**src/rtl/axil_pkg.sv**
```systemverilog
// -----------------------------------------------------------------------------
// axil_pkg
// Shared parameters and types for the AXI-Lite interconnect arbiters.
//   NUMBER_MASTER    : number of masters on the interconnect (>= 2)
//   MASTER_IDX_WIDTH : width of a master index / round-robin pointer
//   arb_state_t      : transaction FSM states shared by read and write arbiters
// -----------------------------------------------------------------------------
package axil_pkg;

   localparam int NUMBER_MASTER    = 4;
   localparam int MASTER_IDX_WIDTH = $clog2(NUMBER_MASTER);

   typedef enum logic [1:0] {
      ARB_IDLE = 2'd0,
      ARB_ADDR = 2'd1,
      ARB_DATA = 2'd2
   } arb_state_t;

endpackage : axil_pkg

```
**src/rtl/axil_rr_select.sv**
```systemverilog
// -----------------------------------------------------------------------------
// axil_rr_select
// Combinational round-robin selector. Starting at index ptr and searching
// upward modulo NUMBER_MASTER, picks the first asserted request bit.
// Ports:
//   req        in  [NUMBER_MASTER-1:0]    request vector
//   ptr        in  [MASTER_IDX_WIDTH-1:0] highest-priority index
//   winner     out [NUMBER_MASTER-1:0]    one-hot winner (zero if no request)
//   winner_idx out [MASTER_IDX_WIDTH-1:0] binary winner index (zero if none)
//   any_req    out                        at least one request present
// -----------------------------------------------------------------------------
module axil_rr_select
   import axil_pkg::*;
(
   input  logic [NUMBER_MASTER-1:0]    req,
   input  logic [MASTER_IDX_WIDTH-1:0] ptr,
   output logic [NUMBER_MASTER-1:0]    winner,
   output logic [MASTER_IDX_WIDTH-1:0] winner_idx,
   output logic                        any_req
);

   localparam int SUM_WIDTH = MASTER_IDX_WIDTH + 1;

   logic [SUM_WIDTH-1:0]        cand_s;
   logic [MASTER_IDX_WIDTH-1:0] idx_s;
   logic                        found_s;

   // Rotating priority search: candidate index is (ptr + i) mod NUMBER_MASTER.
   // The sum fits in SUM_WIDTH bits since ptr and i are both below NUMBER_MASTER.
   always_comb begin
      cand_s  = '0;
      idx_s   = '0;
      found_s = 1'b0;
      for (int i = 0; i < NUMBER_MASTER; i++) begin
         cand_s = {1'b0, ptr} + SUM_WIDTH'(i);
         if (cand_s >= SUM_WIDTH'(NUMBER_MASTER)) begin
            cand_s = cand_s - SUM_WIDTH'(NUMBER_MASTER);
         end else begin
            cand_s = cand_s;
         end
         if (!found_s && req[cand_s[MASTER_IDX_WIDTH-1:0]]) begin
            found_s = 1'b1;
            idx_s   = cand_s[MASTER_IDX_WIDTH-1:0];
         end else begin
            found_s = found_s;
         end
      end
   end

   // Decode the selected index into the one-hot winner vector.
   always_comb begin
      winner = '0;
      if (found_s) begin
         winner[idx_s] = 1'b1;
      end else begin
         winner = '0;
      end
   end

   assign winner_idx = idx_s;
   assign any_req    = found_s;

endmodule : axil_rr_select

```
**src/rtl/axil_arbiter_rd.sv**
```systemverilog
// -----------------------------------------------------------------------------
// axil_arbiter_rd
// Per-slave read-channel arbiter. Grants one requesting master (round-robin)
// for a complete read transaction: AR handshake followed by R handshake.
// Only one read is outstanding per slave; at least one idle cycle separates
// consecutive grants.
// Ports:
//   aclk            in   clock, rising edge
//   aresetn         in   synchronous active-low reset
//   req_rd          in   [NUMBER_MASTER-1:0] decoded per-master read requests
//   s_axil_arvalid  in   muxed ARVALID at the slave
//   s_axil_arready  in   slave ARREADY
//   s_axil_rvalid   in   slave RVALID
//   s_axil_rready   in   muxed RREADY at the slave
//   grant_rd        out  [NUMBER_MASTER-1:0] registered one-hot grant, 0 idle
//   grant_idx       out  [MASTER_IDX_WIDTH-1:0] registered grant index, 0 idle
//   busy_rd         out  high while a transaction owns the slave
// -----------------------------------------------------------------------------
module axil_arbiter_rd
   import axil_pkg::*;
(
   input  logic                        aclk,
   input  logic                        aresetn,
   input  logic [NUMBER_MASTER-1:0]    req_rd,
   input  logic                        s_axil_arvalid,
   input  logic                        s_axil_arready,
   input  logic                        s_axil_rvalid,
   input  logic                        s_axil_rready,
   output logic [NUMBER_MASTER-1:0]    grant_rd,
   output logic [MASTER_IDX_WIDTH-1:0] grant_idx,
   output logic                        busy_rd
);

   arb_state_t                  state_r;
   arb_state_t                  state_nxt_s;
   logic [NUMBER_MASTER-1:0]    grant_r;
   logic [NUMBER_MASTER-1:0]    grant_nxt_s;
   logic [MASTER_IDX_WIDTH-1:0] idx_r;
   logic [MASTER_IDX_WIDTH-1:0] idx_nxt_s;
   logic                        busy_r;
   logic                        busy_nxt_s;
   logic [MASTER_IDX_WIDTH-1:0] ptr_r;
   logic [MASTER_IDX_WIDTH-1:0] ptr_nxt_s;

   logic [NUMBER_MASTER-1:0]    winner_s;
   logic [MASTER_IDX_WIDTH-1:0] winner_idx_s;
   logic                        any_req_s;

   axil_rr_select u_rr_select (
      .req        (req_rd),
      .ptr        (ptr_r),
      .winner     (winner_s),
      .winner_idx (winner_idx_s),
      .any_req    (any_req_s)
   );

   // Next-state and next-output logic. Requests are only looked at in IDLE,
   // so a master withdrawing its request mid-transaction does not drop the grant.
   always_comb begin
      state_nxt_s = state_r;
      grant_nxt_s = grant_r;
      idx_nxt_s   = idx_r;
      busy_nxt_s  = busy_r;
      ptr_nxt_s   = ptr_r;
      case (state_r)
         ARB_IDLE: begin
            if (any_req_s) begin
               state_nxt_s = ARB_ADDR;
               grant_nxt_s = winner_s;
               idx_nxt_s   = winner_idx_s;
               busy_nxt_s  = 1'b1;
            end else begin
               state_nxt_s = ARB_IDLE;
               grant_nxt_s = '0;
               idx_nxt_s   = '0;
               busy_nxt_s  = 1'b0;
            end
         end
         ARB_ADDR: begin
            if (s_axil_arvalid && s_axil_arready) begin
               state_nxt_s = ARB_DATA;
            end else begin
               state_nxt_s = ARB_ADDR;
            end
         end
         ARB_DATA: begin
            if (s_axil_rvalid && s_axil_rready) begin
               state_nxt_s = ARB_IDLE;
               grant_nxt_s = '0;
               idx_nxt_s   = '0;
               busy_nxt_s  = 1'b0;
               // Previous winner becomes lowest priority.
               if (idx_r == MASTER_IDX_WIDTH'(NUMBER_MASTER - 1)) begin
                  ptr_nxt_s = '0;
               end else begin
                  ptr_nxt_s = idx_r + MASTER_IDX_WIDTH'(1);
               end
            end else begin
               state_nxt_s = ARB_DATA;
            end
         end
         default: begin
            state_nxt_s = ARB_IDLE;
            grant_nxt_s = '0;
            idx_nxt_s   = '0;
            busy_nxt_s  = 1'b0;
            ptr_nxt_s   = '0;
         end
      endcase
   end

   // State and output registers with synchronous active-low reset.
   always_ff @(posedge aclk) begin
      if (!aresetn) begin
         state_r <= ARB_IDLE;
         grant_r <= '0;
         idx_r   <= '0;
         busy_r  <= 1'b0;
         ptr_r   <= '0;
      end else begin
         state_r <= state_nxt_s;
         grant_r <= grant_nxt_s;
         idx_r   <= idx_nxt_s;
         busy_r  <= busy_nxt_s;
         ptr_r   <= ptr_nxt_s;
      end
   end

   assign grant_rd  = grant_r;
   assign grant_idx = idx_r;
   assign busy_rd   = busy_r;

endmodule : axil_arbiter_rd

```
**config.mk**
```make
export PLATFORM = ihp-sg13g2
export DESIGN_NAME = axil_arbiter_rd
export DESIGN_NICKNAME = d
export VERILOG_FILES = /design/src/rtl/axil_pkg.sv /design/src/rtl/axil_rr_select.sv /design/src/rtl/axil_arbiter_rd.sv
export SDC_FILE = /design/constraint.sdc
export NUM_CORES = 1
export LEC_CHECK = 0
export BUFFER_PORTS_ARGS = -buffer_cell sg13g2_buf_2
export CELL_PAD_IN_SITES_DETAIL_PLACEMENT = 2
export CELL_PAD_IN_SITES_GLOBAL_PLACEMENT = 2
export CORE_MARGIN = 22
export CORE_UTILIZATION = 29
export DETAILED_ROUTE_END_ITERATION = 8
export HOLD_SLACK_MARGIN = 0.06
export PLACE_DENSITY = 0.73
export SETUP_SLACK_MARGIN = 0.4
export SYNTH_ARGS = -nofsm -noshare
export SYNTH_HDL_FRONTEND = slang
export SYNTH_SLANG_ARGS = --single-unit
```
**constraint.sdc**
```tcl
create_clock -name aclk -period 0.8 [get_ports aclk]
set_input_delay 0.12 -clock aclk [delete_from_list [all_inputs] [get_ports aclk]]
set_output_delay 0.12 -clock aclk [all_outputs]
set_load 0.02 [all_outputs]
```
Yosys cells after proc, flatten, opt, wreduce, memory -nomap -nowiden
Index checks and enable logic that the tools add are counted.
- bits in registers: 11
- latch bits: 0
- memory bits (writable): 0
- memory bits (read-only): 0
- logic and storage cells: 80
- memories kept: 0
- add/sub/neg operators: 8
- multipliers: 0
- divide/modulo/power cells: 0
- magnitude comparators: 10
- eq/ne operators: 4
- shift operators: 0
- mux-type cells: 38
- bitwise gates (word level): 2
- reduce and logical (&&, ||, !) cells: 13
- operator list (operator ; number):
    2-bit two-way mux ; 14
    2-bit by 3-bit less-than comparator with 1-bit output (second input constant) ; 5
    1-bit two-way mux ; 12
    2-bit one-hot mux with 3 select lines ; 2
    4-bit one-hot mux with 3 select lines ; 1
    3-bit >= comparator (second input constant) ; 3
    1-bit binary-select mux with 2-bit select ; 4
    4-bit two-way mux ; 2
    2-bit by 1-bit subtractor with 2-bit output (second input constant) ; 4
    2-bit by 2-bit adder with 3-bit output (second input constant) ; 2
    1-bit logical AND ; 6
    2-bit equality test (second input constant) ; 2
    2-bit one-hot mux with 2 select lines ; 1
    2-bit AND reduction ; 2
    2-bit by 1-bit adder with 3-bit output (second input constant) ; 1
    2-bit by 3-bit >= comparator with 1-bit output (second input constant) ; 1
    1-bit logical NOT ; 3
    1-bit one-hot mux with 3 select lines ; 1
    2-bit by 1-bit adder with 2-bit output (second input constant) ; 1
    1-bit demux with 2-bit select ; 1
    2-bit by 1-bit equality test with 1-bit output (second input constant) ; 1
    2-bit by 1-bit >= comparator with 1-bit output (second input constant) ; 1
    2-bit logical NOT ; 1
    2-bit != test (second input constant) ; 1
    other kinds (2) ; 3

Logic depth before layout (Yosys ltp)
Gate-level depths: netlist of run 1.
- depth after elaboration: 20
- gate-level depth with buffers: 4
- depth with buffers taken out: 4

Modules after synthesis
From an unflattened synthesis of run 1, not the netlist that was laid out.
- cell total of the unflattened synthesis: 90
- area total of the unflattened synthesis: 1275.4 um^2
- by module, submodules not included (module ; times used ; cells an instance ; area each (um^2)):
    axil_arbiter_rd ; 1 ; 57 ; 954.3
    axil_rr_select ; 1 ; 33 ; 321.1

Least setup slack after synthesis of run 1
No wires, ideal clock.
- path type: register to register
- from: register state_r[0]
- to: register busy_r, in the netlist busy_rd
- library setup time: 0.123 ns
- data arrival time: 0.712 ns
- path slack: -0.035 ns
- stages on the path, launching flop included: 5
- buffers on the path: 0
- period minus slack after synthesis: 0.835 ns
- cells stage by stage: dfrbpq_1 -> nand2b_2 -> o21ai_1 -> a22oi_1 -> nor2_1
- longest elaborated chain between the ends: 3
- ends and longest elaborated chain (item ; RTL line ; source):
    start: declaration ; axil_arbiter_rd.sv:34 ; arb_state_t state_r;
    start signal: assignment ; axil_arbiter_rd.sv:121 ; state_r <= state_nxt_s;
    2-bit equality test or 2-bit by 1-bit equality test with 1-bit output (tied branches) ; axil_arbiter_rd.sv:65 ; case (state_r)
    2-bit != test (no source line) or 1-bit NOT (tied branches) ; - ;
    2-bit AND reduction (no source line) ; - ;
    end signal: assignment ; axil_arbiter_rd.sv:124 ; busy_r <= busy_nxt_s;
    end: declaration ; axil_arbiter_rd.sv:40 ; logic busy_r;
Parallel ways exist; a longest one is shown, timed or not.
A chain may end at the register's enable or synchronous reset.

Worst setup path after layout of run 1
- from: register ptr_r[1]
- to: register grant_r[1], in the netlist grant_rd[1]
- longest elaborated chain between the ends: 20
- ends and longest elaborated chain (item ; RTL line ; source):
    start: declaration ; axil_arbiter_rd.sv:42 ; logic [MASTER_IDX_WIDTH-1:0] ptr_r;
    start signal: assignment ; axil_arbiter_rd.sv:125 ; ptr_r <= ptr_nxt_s;
    parallel branches: the longest is 18 deep, another holds 2-bit by 1-bit adder with 3-bit output ; - ;
    4-bit two-way mux (*) ; axil_arbiter_rd.sv:67 ; if (any_req_s) begin
    4-bit one-hot mux with 3 select lines (*) ; axil_arbiter_rd.sv:65 ;
    end signal: assignment ; axil_arbiter_rd.sv:122 ; grant_r <= grant_nxt_s;
    end: declaration ; axil_arbiter_rd.sv:36 ; logic [NUMBER_MASTER-1:0] grant_r;
Mark *: on every way between the ends. The select of a mux whose other input is x is not followed.

==> results of run 1 <==
==> worst paths after layout <==
path	endpoint	depth (start not counted)
min reg2reg	grant_idx[1]	2
min	state_r[0]	4
max reg2reg	grant_rd[1]	5
max	grant_rd[1]	5
==> sequential cells by signal, indices dropped and copies added, names as in the netlist <==
register and cells:
ptr_r 2, busy_rd 1, grant_idx 2, grant_rd 4
state_r 2
==> layout by cell type, fill, tap and decap left out, drive strengths merged <==
cell type / netlist / final
a21o: 1 / 1
a21oi: 6 / 6
a221oi: 2 / 2
a22oi: 3 / 3
and2: 1 / 1
buf: 0 / 54
dfrbpq: 11 / 11
inv: 5 / 6
nand2: 6 / 6
nand2b: 6 / 6
nand3: 6 / 6
nand3b: 4 / 4
nand4: 1 / 1
nor2: 7 / 7
nor2b: 2 / 2
nor3: 3 / 3
o21ai: 8 / 8
or2: 2 / 2
or4: 1 / 1
tiehi: 1 / 11
xor2: 1 / 1
==> timing repair <==
item / CTS / global route
cloned: 0 / 0
resized for setup: 16 / 4
setup buffers: 7 / 6
setup endpoints to repair: 18 / 18
pin swaps: 9 / 1
==> kinds of logic after synthesis <==
| kind of cell | synth area share |
|---|---|
| other | 0.00632 |
| and+or+nand+nor | 0.313 |
| AOI/OAI and AO/OA | 0.175 |
| buffers and inverters | 0.0237 |
| DFF | 0.469 |
| xor gates and xnor gates | 0.0126 |
==> through the flow <==
step / TNS [ns] / hold WS (ns) / area (um^2)
detailed placement: -0.330 / 0.281 / 1540
global placement: -0.114 / 0.277 / 1540
finish: -0.499 / 0.193 / 1810
floorplan: -0.0703 / 0.223 / 1230
global route: -1.04 / 0.206 / 1810
CTS: -0.300 / 0.186 / 1740
==> per-layer routing <==
metal   global-route usage  vias up
Metal3              0.0571       10
Metal2               0.120      316
Metal1                   -      398
Metal4                   0        0
Metal5                   0        -
==> worst max-delay path: stages, from the launching register on <==
cell	delay [ns]
dfrbpq_2	0.24
nand2_2	0.07
a221oi_1	0.16
buf_2	0.14
o21ai_1	0.08
o21ai_1	0.11
==> cell usage after synthesis (all sizes together) <==
master   n  area share
dfrbpq  11        0.47
a22oi    3       0.028
xor2     1       0.013
and2     1      0.0079
nor2b    2       0.016
nor2     7       0.044
nand2    6       0.038
tiehi    1      0.0063
or4      1       0.013
inv      5       0.024
a21oi    6       0.047
nand3    6       0.047
o21ai    8       0.063
a221oi   2       0.025
nand3b   4       0.044
nand4    1      0.0095
nand2b   6       0.052
nor3     3       0.024
a21o     1       0.011
or2      2       0.017
==> power by group through the flow <==
stage	Sequential [mW]	Clock, mW	Combinational (mW)
detailed placement	0.801	0	0.161
global placement	0.800	0	0.156
finish	0.792	0.210	0.214
floorplan	0.808	0	0.0698
global route	0.791	0.239	0.235
CTS	0.790	0.219	0.199
==> layout make-up <==
class	count	share of cell area
multi-input combinational	60	0.337
sequential	11	0.306
clock buffer	3	0.0150
timing repair buffer	51	0.281
clock inverter	1	0.00301
tie	11	0.0441
inverter	5	0.0150
==> key figures, run 1 <==
Setup path
  – Crit start category: flip-flop
  – CP endpoint kind: flip-flop
  – WP data required: approximately 0.85 ns
  – Reg2Reg Setup Slack: -0.12 ns
  – Critical R2R Launch: ptr_r[1]
  – Critical path arrival: ~0.96 ns
  – CP startpoint: ptr_r[1]
  – Maximum fanout along the worst path: 6
  – Worst setup path class: reg -> reg

Power and ir drop
  – Sequential share of power: 0.651
  – Final Power: 1.22 mW
  – Internal power: between 0.9 and 1 mW
  – Net Sw Power: between 0.2 and 0.3 mW
  – Leak pwr: between 100 and 150 nW
  – Clock Power Share: 0.173
  – VDD IR-drop max: ~3.4 mV
  – Power density cells: 671 mW/mm^2
  – Comb pwr share: 0.176
  – Sw frac: 0.207

Clocking
  – CTS tree: done
  – Clk sinks: 11
  – Clock Tree Root: buf_2
  – Clock-pin slew on the worst setup and hold paths: around 0.08 ns
  – Clock Latency Late Sink: about 0.18 ns
  – Hold_buf cts: 0
  – Longest Clk Path Bufs: 2
  – H-tree depth: 1
  – Total CTS buffers: 3

Final layout
  – Final std cells w/o fill: roughly 140
  – Share of layout cells above drive strength 1: 0.282
  – Layout Nets: about 150
  – Area of the multi-input gates: roughly 610 um^2
  – Area added between synthesis and finish: 57.7%
  – Utilization after layout: 0.480
  – Antenna fix cells: 0
  – Number of fill cells: 275
  – Register area: about 550 um^2

Floorplanning
  – Die height: 107 um
  – Placeable Area: around 0.0038 mm^2
  – # IOs: 17
  – Taps Inserted: 0
  – Initial Util: 0.304
  – Chip width: around 110 um
  – Die area: between 0.01 and 0.015 mm^2
  – # rows: 16

Detailed routing
  – Post-Route WL: about 3400 um
  – Vias per cell: 5.10
  – WL Metal2: between 2000 and 2500 um
  – WL Metal3: approximately 1300 um
  – Top sig layer: Metal4
  – Metal4 WL: 71 um
  – DRC viols: 0
  – Initial DRT Pass Iterations: 4
  – WL/cell: roughly 24 um
  – Vias post-DR: slightly above 700
  – Routed Antenna Nets: 0
  – Starting DRT DRC Count: 22

Logic synthesis
  – Seq/Total Area, Yosys: 0.469
  – Syn Inst Count: 77
  – Yosys reg bits: 11
  – Syn Std Cell Area: ~0.0011 mm^2
  – Syn Area/Cell: 14.9 um^2
  – Warnings from Yosys: 1
  – Synth unique cells: 22

Placed design
  – Post-DP HPWL: ~2500 um
  – Port bufs: 16
  – Gp weighted congestion: around 0.48
  – DP Worst Slack: -0.0640 ns
  – Total placed cells including tap cells: ~130

STA
  – Final WS setup: -0.116 ns
  – Final Hold Fails: 0
  – RSZ-0062 raised after global routing: yes
  – Final setup vio count: 7
  – Max Freq: between 1000 and 1500 MHz
  – Clock skew: 0.00924 ns
  – Tmin final: around 0.92 ns
  – Pins over their fanout limit: 0
  – Post-route clock period utilization: 1.14
  – Least-Margin Pin Slew: approximately 0.16 ns
  – Slew Limit Fails: 0
  – Worst relative slew slack: 0.935

Global routing
  – Largest net degree at the start of global routing: 8
  – Initial antenna violation count: 0
  – GR Util All Layers: 0.0420
  – Wire length of the first global-routing pass: 5070 um
  – Vias in the first global route: ~790
  – GR Overflow Total: 0

Run status
  – Failing checks: negative setup slack
  – Status: finished with violations

Min path
  – HP Start: s_axil_arvalid
  – Tightest Hold Check Type: in -> reg

Run
  – Max-Cap Viols: 0
Power figures use the tool's default switching activity.
==> inputs of run 2 (changes only) <==
Settings changed: CTS_BUF_LIST set to sg13g2_buf_16.
==> run 2 against run 1 <==
The run still ends with negative setup slack unresolved. Critical path type unchanged. Sequential cell count unchanged. Power grew 44%. Die area is the same. Routed wire length is 2.9% higher. Design area grew 4.3%. Setup slack better by 0.032 ns. Combinational power barely moved. Final cell count decreased by 5.6%.
==> key figures, run 2 (synthesis results as in run 1) <==
Detailed routing
  – WL Metal2: 2100 um (+2.5%)
  – Metal4 WL: 52 um (-27%)
  – Vias post-DR: 744 (+2.8%)
  – Vias per cell: 5.55 (+8.9%)
  – WL/cell: 25.9 um (+9.0%)
  – WL Metal3: 1320 um (+5.4%)
  – Post-Route WL: 3470 um (+2.9%)
  – Initial DRT Pass Iterations: 4 (unchanged)
  – Starting DRT DRC Count: 24 (+9.1%)
  – Routed Antenna Nets: 0 (unchanged)
  – DRC viols: 0 (unchanged)

Placed design
  – Post-DP HPWL: 2530 um (unchanged)
  – DP Worst Slack: -0.0640 ns (unchanged)
  – Post-DP Area: 0.00154 mm^2 (unchanged)
  – Gp weighted congestion: 0.477 (unchanged)
  – Total placed cells including tap cells: 125 (unchanged)
  – Port bufs: 16 (unchanged)

Final layout
  – Antenna fix cells: 0 (unchanged)
  – Register area: 557 um^2 (+0.66%)
  – Layout Nets: 145 (-5.2%)
  – Max reg flops: 4 (unchanged)
  – Area added between synthesis and finish: 64.5%
  – Utilization after layout: 0.500 (+0.0207)
  – Final std cells w/o fill: 134 (-5.6%)
  – Most frequent cells in the layout: 22 x buf_1, 13 x buf_2, 11 x tiehi, 10 x dfrbpq_2
  – Share of layout cells above drive strength 1: 0.336 (+0.0541)
  – Most common library cell in the layout ignoring fill and taps: buf_1
  – Finished Cell Area: 0.00189 mm^2 (+4.3%)
  – Area of the multi-input gates: 615 um^2 (+0.89%)
  – Number of fill cells: 258 (-6.2%)

Power and ir drop
  – Internal power: 1.45 mW (+50%)
  – Power density cells: 930 mW/mm^2 (+39%)
  – Sequential share of power: 0.459 (-0.192)
  – Leak pwr: 128 nW (+0.35%)
  – Clock Power Share: 0.421 (+0.248)
  – Comb pwr share: 0.120 (-0.056)
  – VDD IR-drop max: 6.51 mV (+90%)
  – Net Sw Power: 0.311 mW (+23%)
  – Sw frac: 0.177 (-0.0303)

Global routing
  – Largest net degree at the start of global routing: 8 (unchanged)
  – Vias in the first global route: 783 (-1.3%)
  – GR Util All Layers: 0.0451 (+0.00311)
  – Wire length of the first global-routing pass: 5340 um (+5.3%)
  – Initial antenna violation count: 0 (unchanged)
  – GR Overflow Total: 0 (unchanged)

STA
  – Final WS setup: -0.0832 ns (+0.0323 ns)
  – Post-route clock period utilization: 1.10 (-0.0404)
  – Max Freq: 1130 MHz (+3.7%)
  – Final setup vio count: 7 (unchanged)
  – Hold Worst Slack: 0.249 ns (+0.0552 ns)
  – Final Hold Fails: 0 (unchanged)
  – Least-Margin Pin Slew: 0.168 ns (+0.00501 ns)
  – Worst relative slew slack: 0.933 (-0.00200)
  – Clock skew: 0.00108 ns (-0.00816 ns)
  – RSZ-0062 raised after global routing: yes
  – Slew Limit Fails: 0 (unchanged)
  – Pins over their fanout limit: 0 (unchanged)
  – Tmin final: 0.883 ns (-0.0323 ns)

Min path
  – Tightest Hold Check Type: in -> reg

Clocking
  – Clock-pin slew on the worst setup and hold paths: 0.02 ns (-0.06 ns)
  – Hold_buf cts: 0 (unchanged)
  – CTS tree: done
  – Clk sinks: 11 (unchanged)
  – Longest Clk Path Bufs: 2 (unchanged)
  – Total CTS buffers: 3 (unchanged)
  – Clock Latency Late Sink: 0.12 ns (-0.06 ns)
  – H-tree depth: 1 (unchanged)
  – Clock Tree Root: buf_16

Floorplanning
  – Initial Util: 0.304 (unchanged)
  – Placeable Area: 0.00377 mm^2 (unchanged)
  – # rows: 16 (unchanged)
  – # IOs: 17 (unchanged)
  – Die area: 0.0114 mm^2 (unchanged)
  – Die height: 107 um (unchanged)
  – Chip width: 107 um (unchanged)
  – Taps Inserted: 0 (unchanged)

Run
  – Max-Cap Viols: 0 (unchanged)

Setup path
  – Worst setup path class: reg -> reg
  – Critical path arrival: 0.87 ns (-0.09 ns)
  – WP data required: 0.79 ns (-0.06 ns)
  – CP endpoint kind: flip-flop
  – Maximum fanout along the worst path: 6 (unchanged)
  – Crit start category: flip-flop

Run status
  – Failing checks: negative setup slack
  – Status: finished with violations
[run 2: per-stage QoR]
stage               setup TNS, ns  power, mW
global placement           -0.114      0.955
detailed placement         -0.330      0.962
floorplan                 -0.0703      0.878
global route               -0.896       1.81
finish                     -0.407       1.76
CTS                        -0.293       1.76
[run 2: layer usage]
layer   share of wire  vias up  GRT usage
Metal1              -      382          -
Metal2           0.61      352      0.133
Metal3           0.38       10     0.0584
Metal4          0.015        0          0
Metal5              0        -          0
[run 2: timing repair]
action	CTS	global route
pin swaps	13	7
setup buffers	2	3
endpoints found under the setup margin	18	18
gates resized for setup	22	4
[run 2: power groups by stage]
| stage | Combinational [mW] | Clock, mW | Sequential, mW |
|---|---|---|---|
| global placement | 0.156 | 0 | 0.800 |
| global route | 0.231 | 0.768 | 0.808 |
| floorplan | 0.0698 | 0 | 0.808 |
| detailed placement | 0.161 | 0 | 0.801 |
| CTS | 0.203 | 0.751 | 0.804 |
| finish | 0.211 | 0.740 | 0.806 |
[run 2: layout make-up]
type	instances	area share
clock inverters	1	0.00288
repair buffers	43	0.247
flip-flops and latches	11	0.295
multi-input cells	60	0.326
tie cells	11	0.0423
inverters	5	0.0154
clock buffers	3	0.0720
[run 2: path summary, 6_finish.rpt]
| check | from | end | slack (ns) | depth (start not counted) |
|---|---|---|---|---|
| max | ptr_r[1] | grant_rd[3] | -0.08 | 4 |
| min | s_axil_arvalid | state_r[0] | 0.25 | 4 |
| max reg2reg | ptr_r[1] | grant_rd[3] | -0.08 | 4 |
| min reg2reg | grant_rd[1] | grant_rd[1] | 0.31 | 2 |
[run 2: worst max-delay path, cell delays in order, from the launching register on]
cell and delay, ns:
dfrbpq_2 0.22, nand2b_1 0.09, a21oi_2 0.06, or4_1 0.27, o21ai_1 0.11
==> inputs of run 3 (changes only) <==
Settings changed: CORE_AREA set to 22 22 85 88, CORE_MARGIN 22 to unset, CORE_UTILIZATION 29 to unset, DIE_AREA set to 0 0 107 110, PLACE_DENSITY 0.73 to 0.71.
Clock period 0.8 ns to 0.9 ns, I/O delays scaled along.
==> run 3 against run 2 <==
The run now ends clean. Via count decreased by 9.5%. Sequential cell count did not move. Hold slack worse by 0.011 ns. Utilization is 4.2 points lower. Setup slack better by 0.12 ns. Critical path type unchanged. Largest cell class unchanged. Highest routed layer unchanged.
==> key figures, run 3 (synthesis results as in run 1) <==
Setup path
  – Worst Reg-to-Reg Cells: 4 (unchanged)
  – Reg2Reg Setup Slack: 0.04 ns (+0.12 ns)
  – Critical path arrival: 0.85 ns (-0.02 ns)
  – WP data required: 0.89 ns (+0.10 ns)
  – Crit start category: flip-flop
  – Worst setup path class: reg -> reg
  – CP endpoint kind: flip-flop
  – Crit-path leading delay family: simple AND/OR/NAND/NOR gates
  – Buf/Inv on CP: 0 (unchanged)
  – Critical register-to-register path endpoint: grant_rd[1]
  – Crit-path cells: nand2b_1 -> a21oi_2 -> or4_1 -> o21ai_1
  – Critical R2R Launch: ptr_r[1]
  – CP max-delay cell: or4_1
  – Maximum fanout along the worst path: 7 (+1)
  – CP peak stage delay: 0.24 ns (-0.03 ns)

Floorplanning
  – Die height: 110 um (+2.9%)
  – # IOs: 17 (unchanged)
  – Chip width: 107 um (about the same)
  – Initial Util: 0.284 (-0.0201)
  – Taps Inserted: 0 (unchanged)
  – # rows: 17 (+1)
  – Die area: 0.0118 mm^2 (+2.9%)
  – Placeable Area: 0.00404 mm^2 (+7.1%)

Min path
  – WHS Path Cells: 3 (-1)
  – Tightest Hold Check Type: in -> reg
  – HP Start: aresetn
  – WHS Endpoint: grant_rd[2]

Clocking
  – Clock-pin slew on the worst setup and hold paths: 0.02 ns (about the same)
  – Clk sinks: 11 (unchanged)
  – Longest Clk Path Bufs: 2 (unchanged)
  – CTS tree: done
  – Total CTS buffers: 3 (unchanged)
  – Hold_buf cts: 0 (unchanged)
  – Clock Tree Root: buf_16
  – H-tree depth: 1 (unchanged)
  – Clock Latency Late Sink: 0.12 ns (about the same)

Detailed routing
  – Routed Antenna Nets: 0 (unchanged)
  – Vias post-DR: 673 (-9.5%)
  – Vias per cell: 5.43 (-2.2%)
  – DRC viols: 0 (unchanged)
  – Post-Route WL: 2960 um (-15%)
  – Starting DRT DRC Count: 19 (-21%)
  – WL/cell: 23.8 um (-8.0%)
  – Initial DRT Pass Iterations: 4 (unchanged)

STA
  – Setup TNS Final: 0 ns (+0.407 ns)
  – Final setup vio count: 0 (-7)
  – Final Hold Fails: 0 (unchanged)
  – Post-route clock period utilization: 0.961 (-0.143)
  – Hold Worst Slack: 0.237 ns (-0.0110 ns)
  – Clock skew: 0.00234 ns (+0.00125 ns)
  – RSZ-0062 raised after global routing: yes
  – Max Freq: 1160 MHz (+2.1%)
  – Tmin final: 0.865 ns (-0.0184 ns)
  – Least-Margin Pin Slew: 0.189 ns (+0.0209 ns)
  – Worst relative slew slack: 0.925 (-0.00835)
  – Slew Limit Fails: 0 (unchanged)
  – Pins over their fanout limit: 0 (unchanged)

Placed design
  – Gp weighted congestion: 0.477 (about the same)
  – Total placed cells including tap cells: 106 (-15%)
  – Post-DP Area: 0.00140 mm^2 (-9.1%)
  – Post-DP HPWL: 2200 um (-13%)
  – Port bufs: 16 (unchanged)

Power and ir drop
  – VDD IR-drop max: 5.32 mV (-18%)
  – Leak pwr: 148 nW (+16%)
  – Power density cells: 836 mW/mm^2 (-10%)

Run
  – Max-Cap Viols: 0 (unchanged)

Final layout
  – Number of fill cells: 268 (+3.9%)
  – Most common library cell in the layout ignoring fill and taps: buf_1
  – Layout Nets: 135 (-6.9%)
  – Max reg flops: 4 (unchanged)
  – Antenna fix cells: 0 (unchanged)
  – Finished Cell Area: 0.00185 mm^2 (-1.8%)
  – Share of layout cells above drive strength 1: 0.363 (+0.0271)
  – Area added between synthesis and finish: 61.5%
  – Most frequent cells in the layout: 12 x buf_1, 11 x tiehi, 11 x buf_2, 10 x dfrbpq_2
  – Final std cells w/o fill: 124 (-7.5%)

Global routing
  – Wire length of the first global-routing pass: 4760 um (-11%)
  – Largest net degree at the start of global routing: 8 (unchanged)
  – Vias in the first global route: 763 (-2.6%)
  – GR Overflow Total: 0 (unchanged)
  – GR Util All Layers: 0.0370 (-0.00810)
  – Initial antenna violation count: 0 (unchanged)

Run status
  – Status: finished clean
## run 3: cell count changes in the layout (fill, tap and decap cells not counted), sizes merged
cell  previous run  this run
buf             46        36
## run 3: worst min-delay path, delay by kind of cell
kind / cells / cell delay [ns]
simple gates: 1 / 0.05
compound gates: 1 / 0.04
buf+inv: 1 / 0.09
## run 3: layer usage
layer,global-route usage,vias up,wire length (um)
Metal5,0,-,0
Metal3,0.0529,3,1170
Metal4,0,0,35
Metal2,0.100,305,1760
Metal1,-,365,-
## run 3: area by class of cell
type,instances,area [um^2],area share
inverter,5,29.0,0.0157
tie,11,79.8,0.0431
sequential,11,557,0.300
clock buffer,3,136,0.0734
clock inverter,1,5.44,0.00294
multi-input combinational,60,611,0.330
timing repair buffer,33,435,0.235
## run 3: timing repair
item / in CTS / in global routing
setup buffers: 12 / 2
hold endpoints to repair: 0 / 0
pin swaps: 16 / 3
setup endpoints to repair: 18 / 18
gates resized for setup: 20 / 9
## run 3: worst max path at each step
stage,endpoint,slack [ns],start,depth (start not counted)
6_report,grant_rd[1],0.04,ptr_r[1],4
5_1_grt,grant_rd[0],-0.02,state_r[1],6
4_1_cts,grant_rd[1],0.05,state_r[1],3
3_5_place_dp,grant_rd[1],0.02,req_rd[0],5
3_3_place_gp,grant_rd[1],0.03,req_rd[0],5
2_1_floorplan,busy_rd,0.08,state_r[0],4
## run 3: power by group
| group | total [mW] | internal [mW] | switching (mW) |
|---|---|---|---|
| clock network | 0.648 | 0.488 | 0.160 |
| logic | 0.188 | 0.102 | 0.0860 |
| registers | 0.714 | 0.698 | 0.0154 |
## run 3: metrics by stage
stage,setup WS (ns),utilization,power (mW)
2_1_floorplan,0.0833,-,0.781
3_3_place_gp,0.0270,0.346,0.836
3_5_place_dp,0.0194,0.346,0.839
4_1_cts,0.0458,0.441,1.54
5_1_grt,-0.0242,0.459,1.59
6_report,0.0351,0.459,1.55
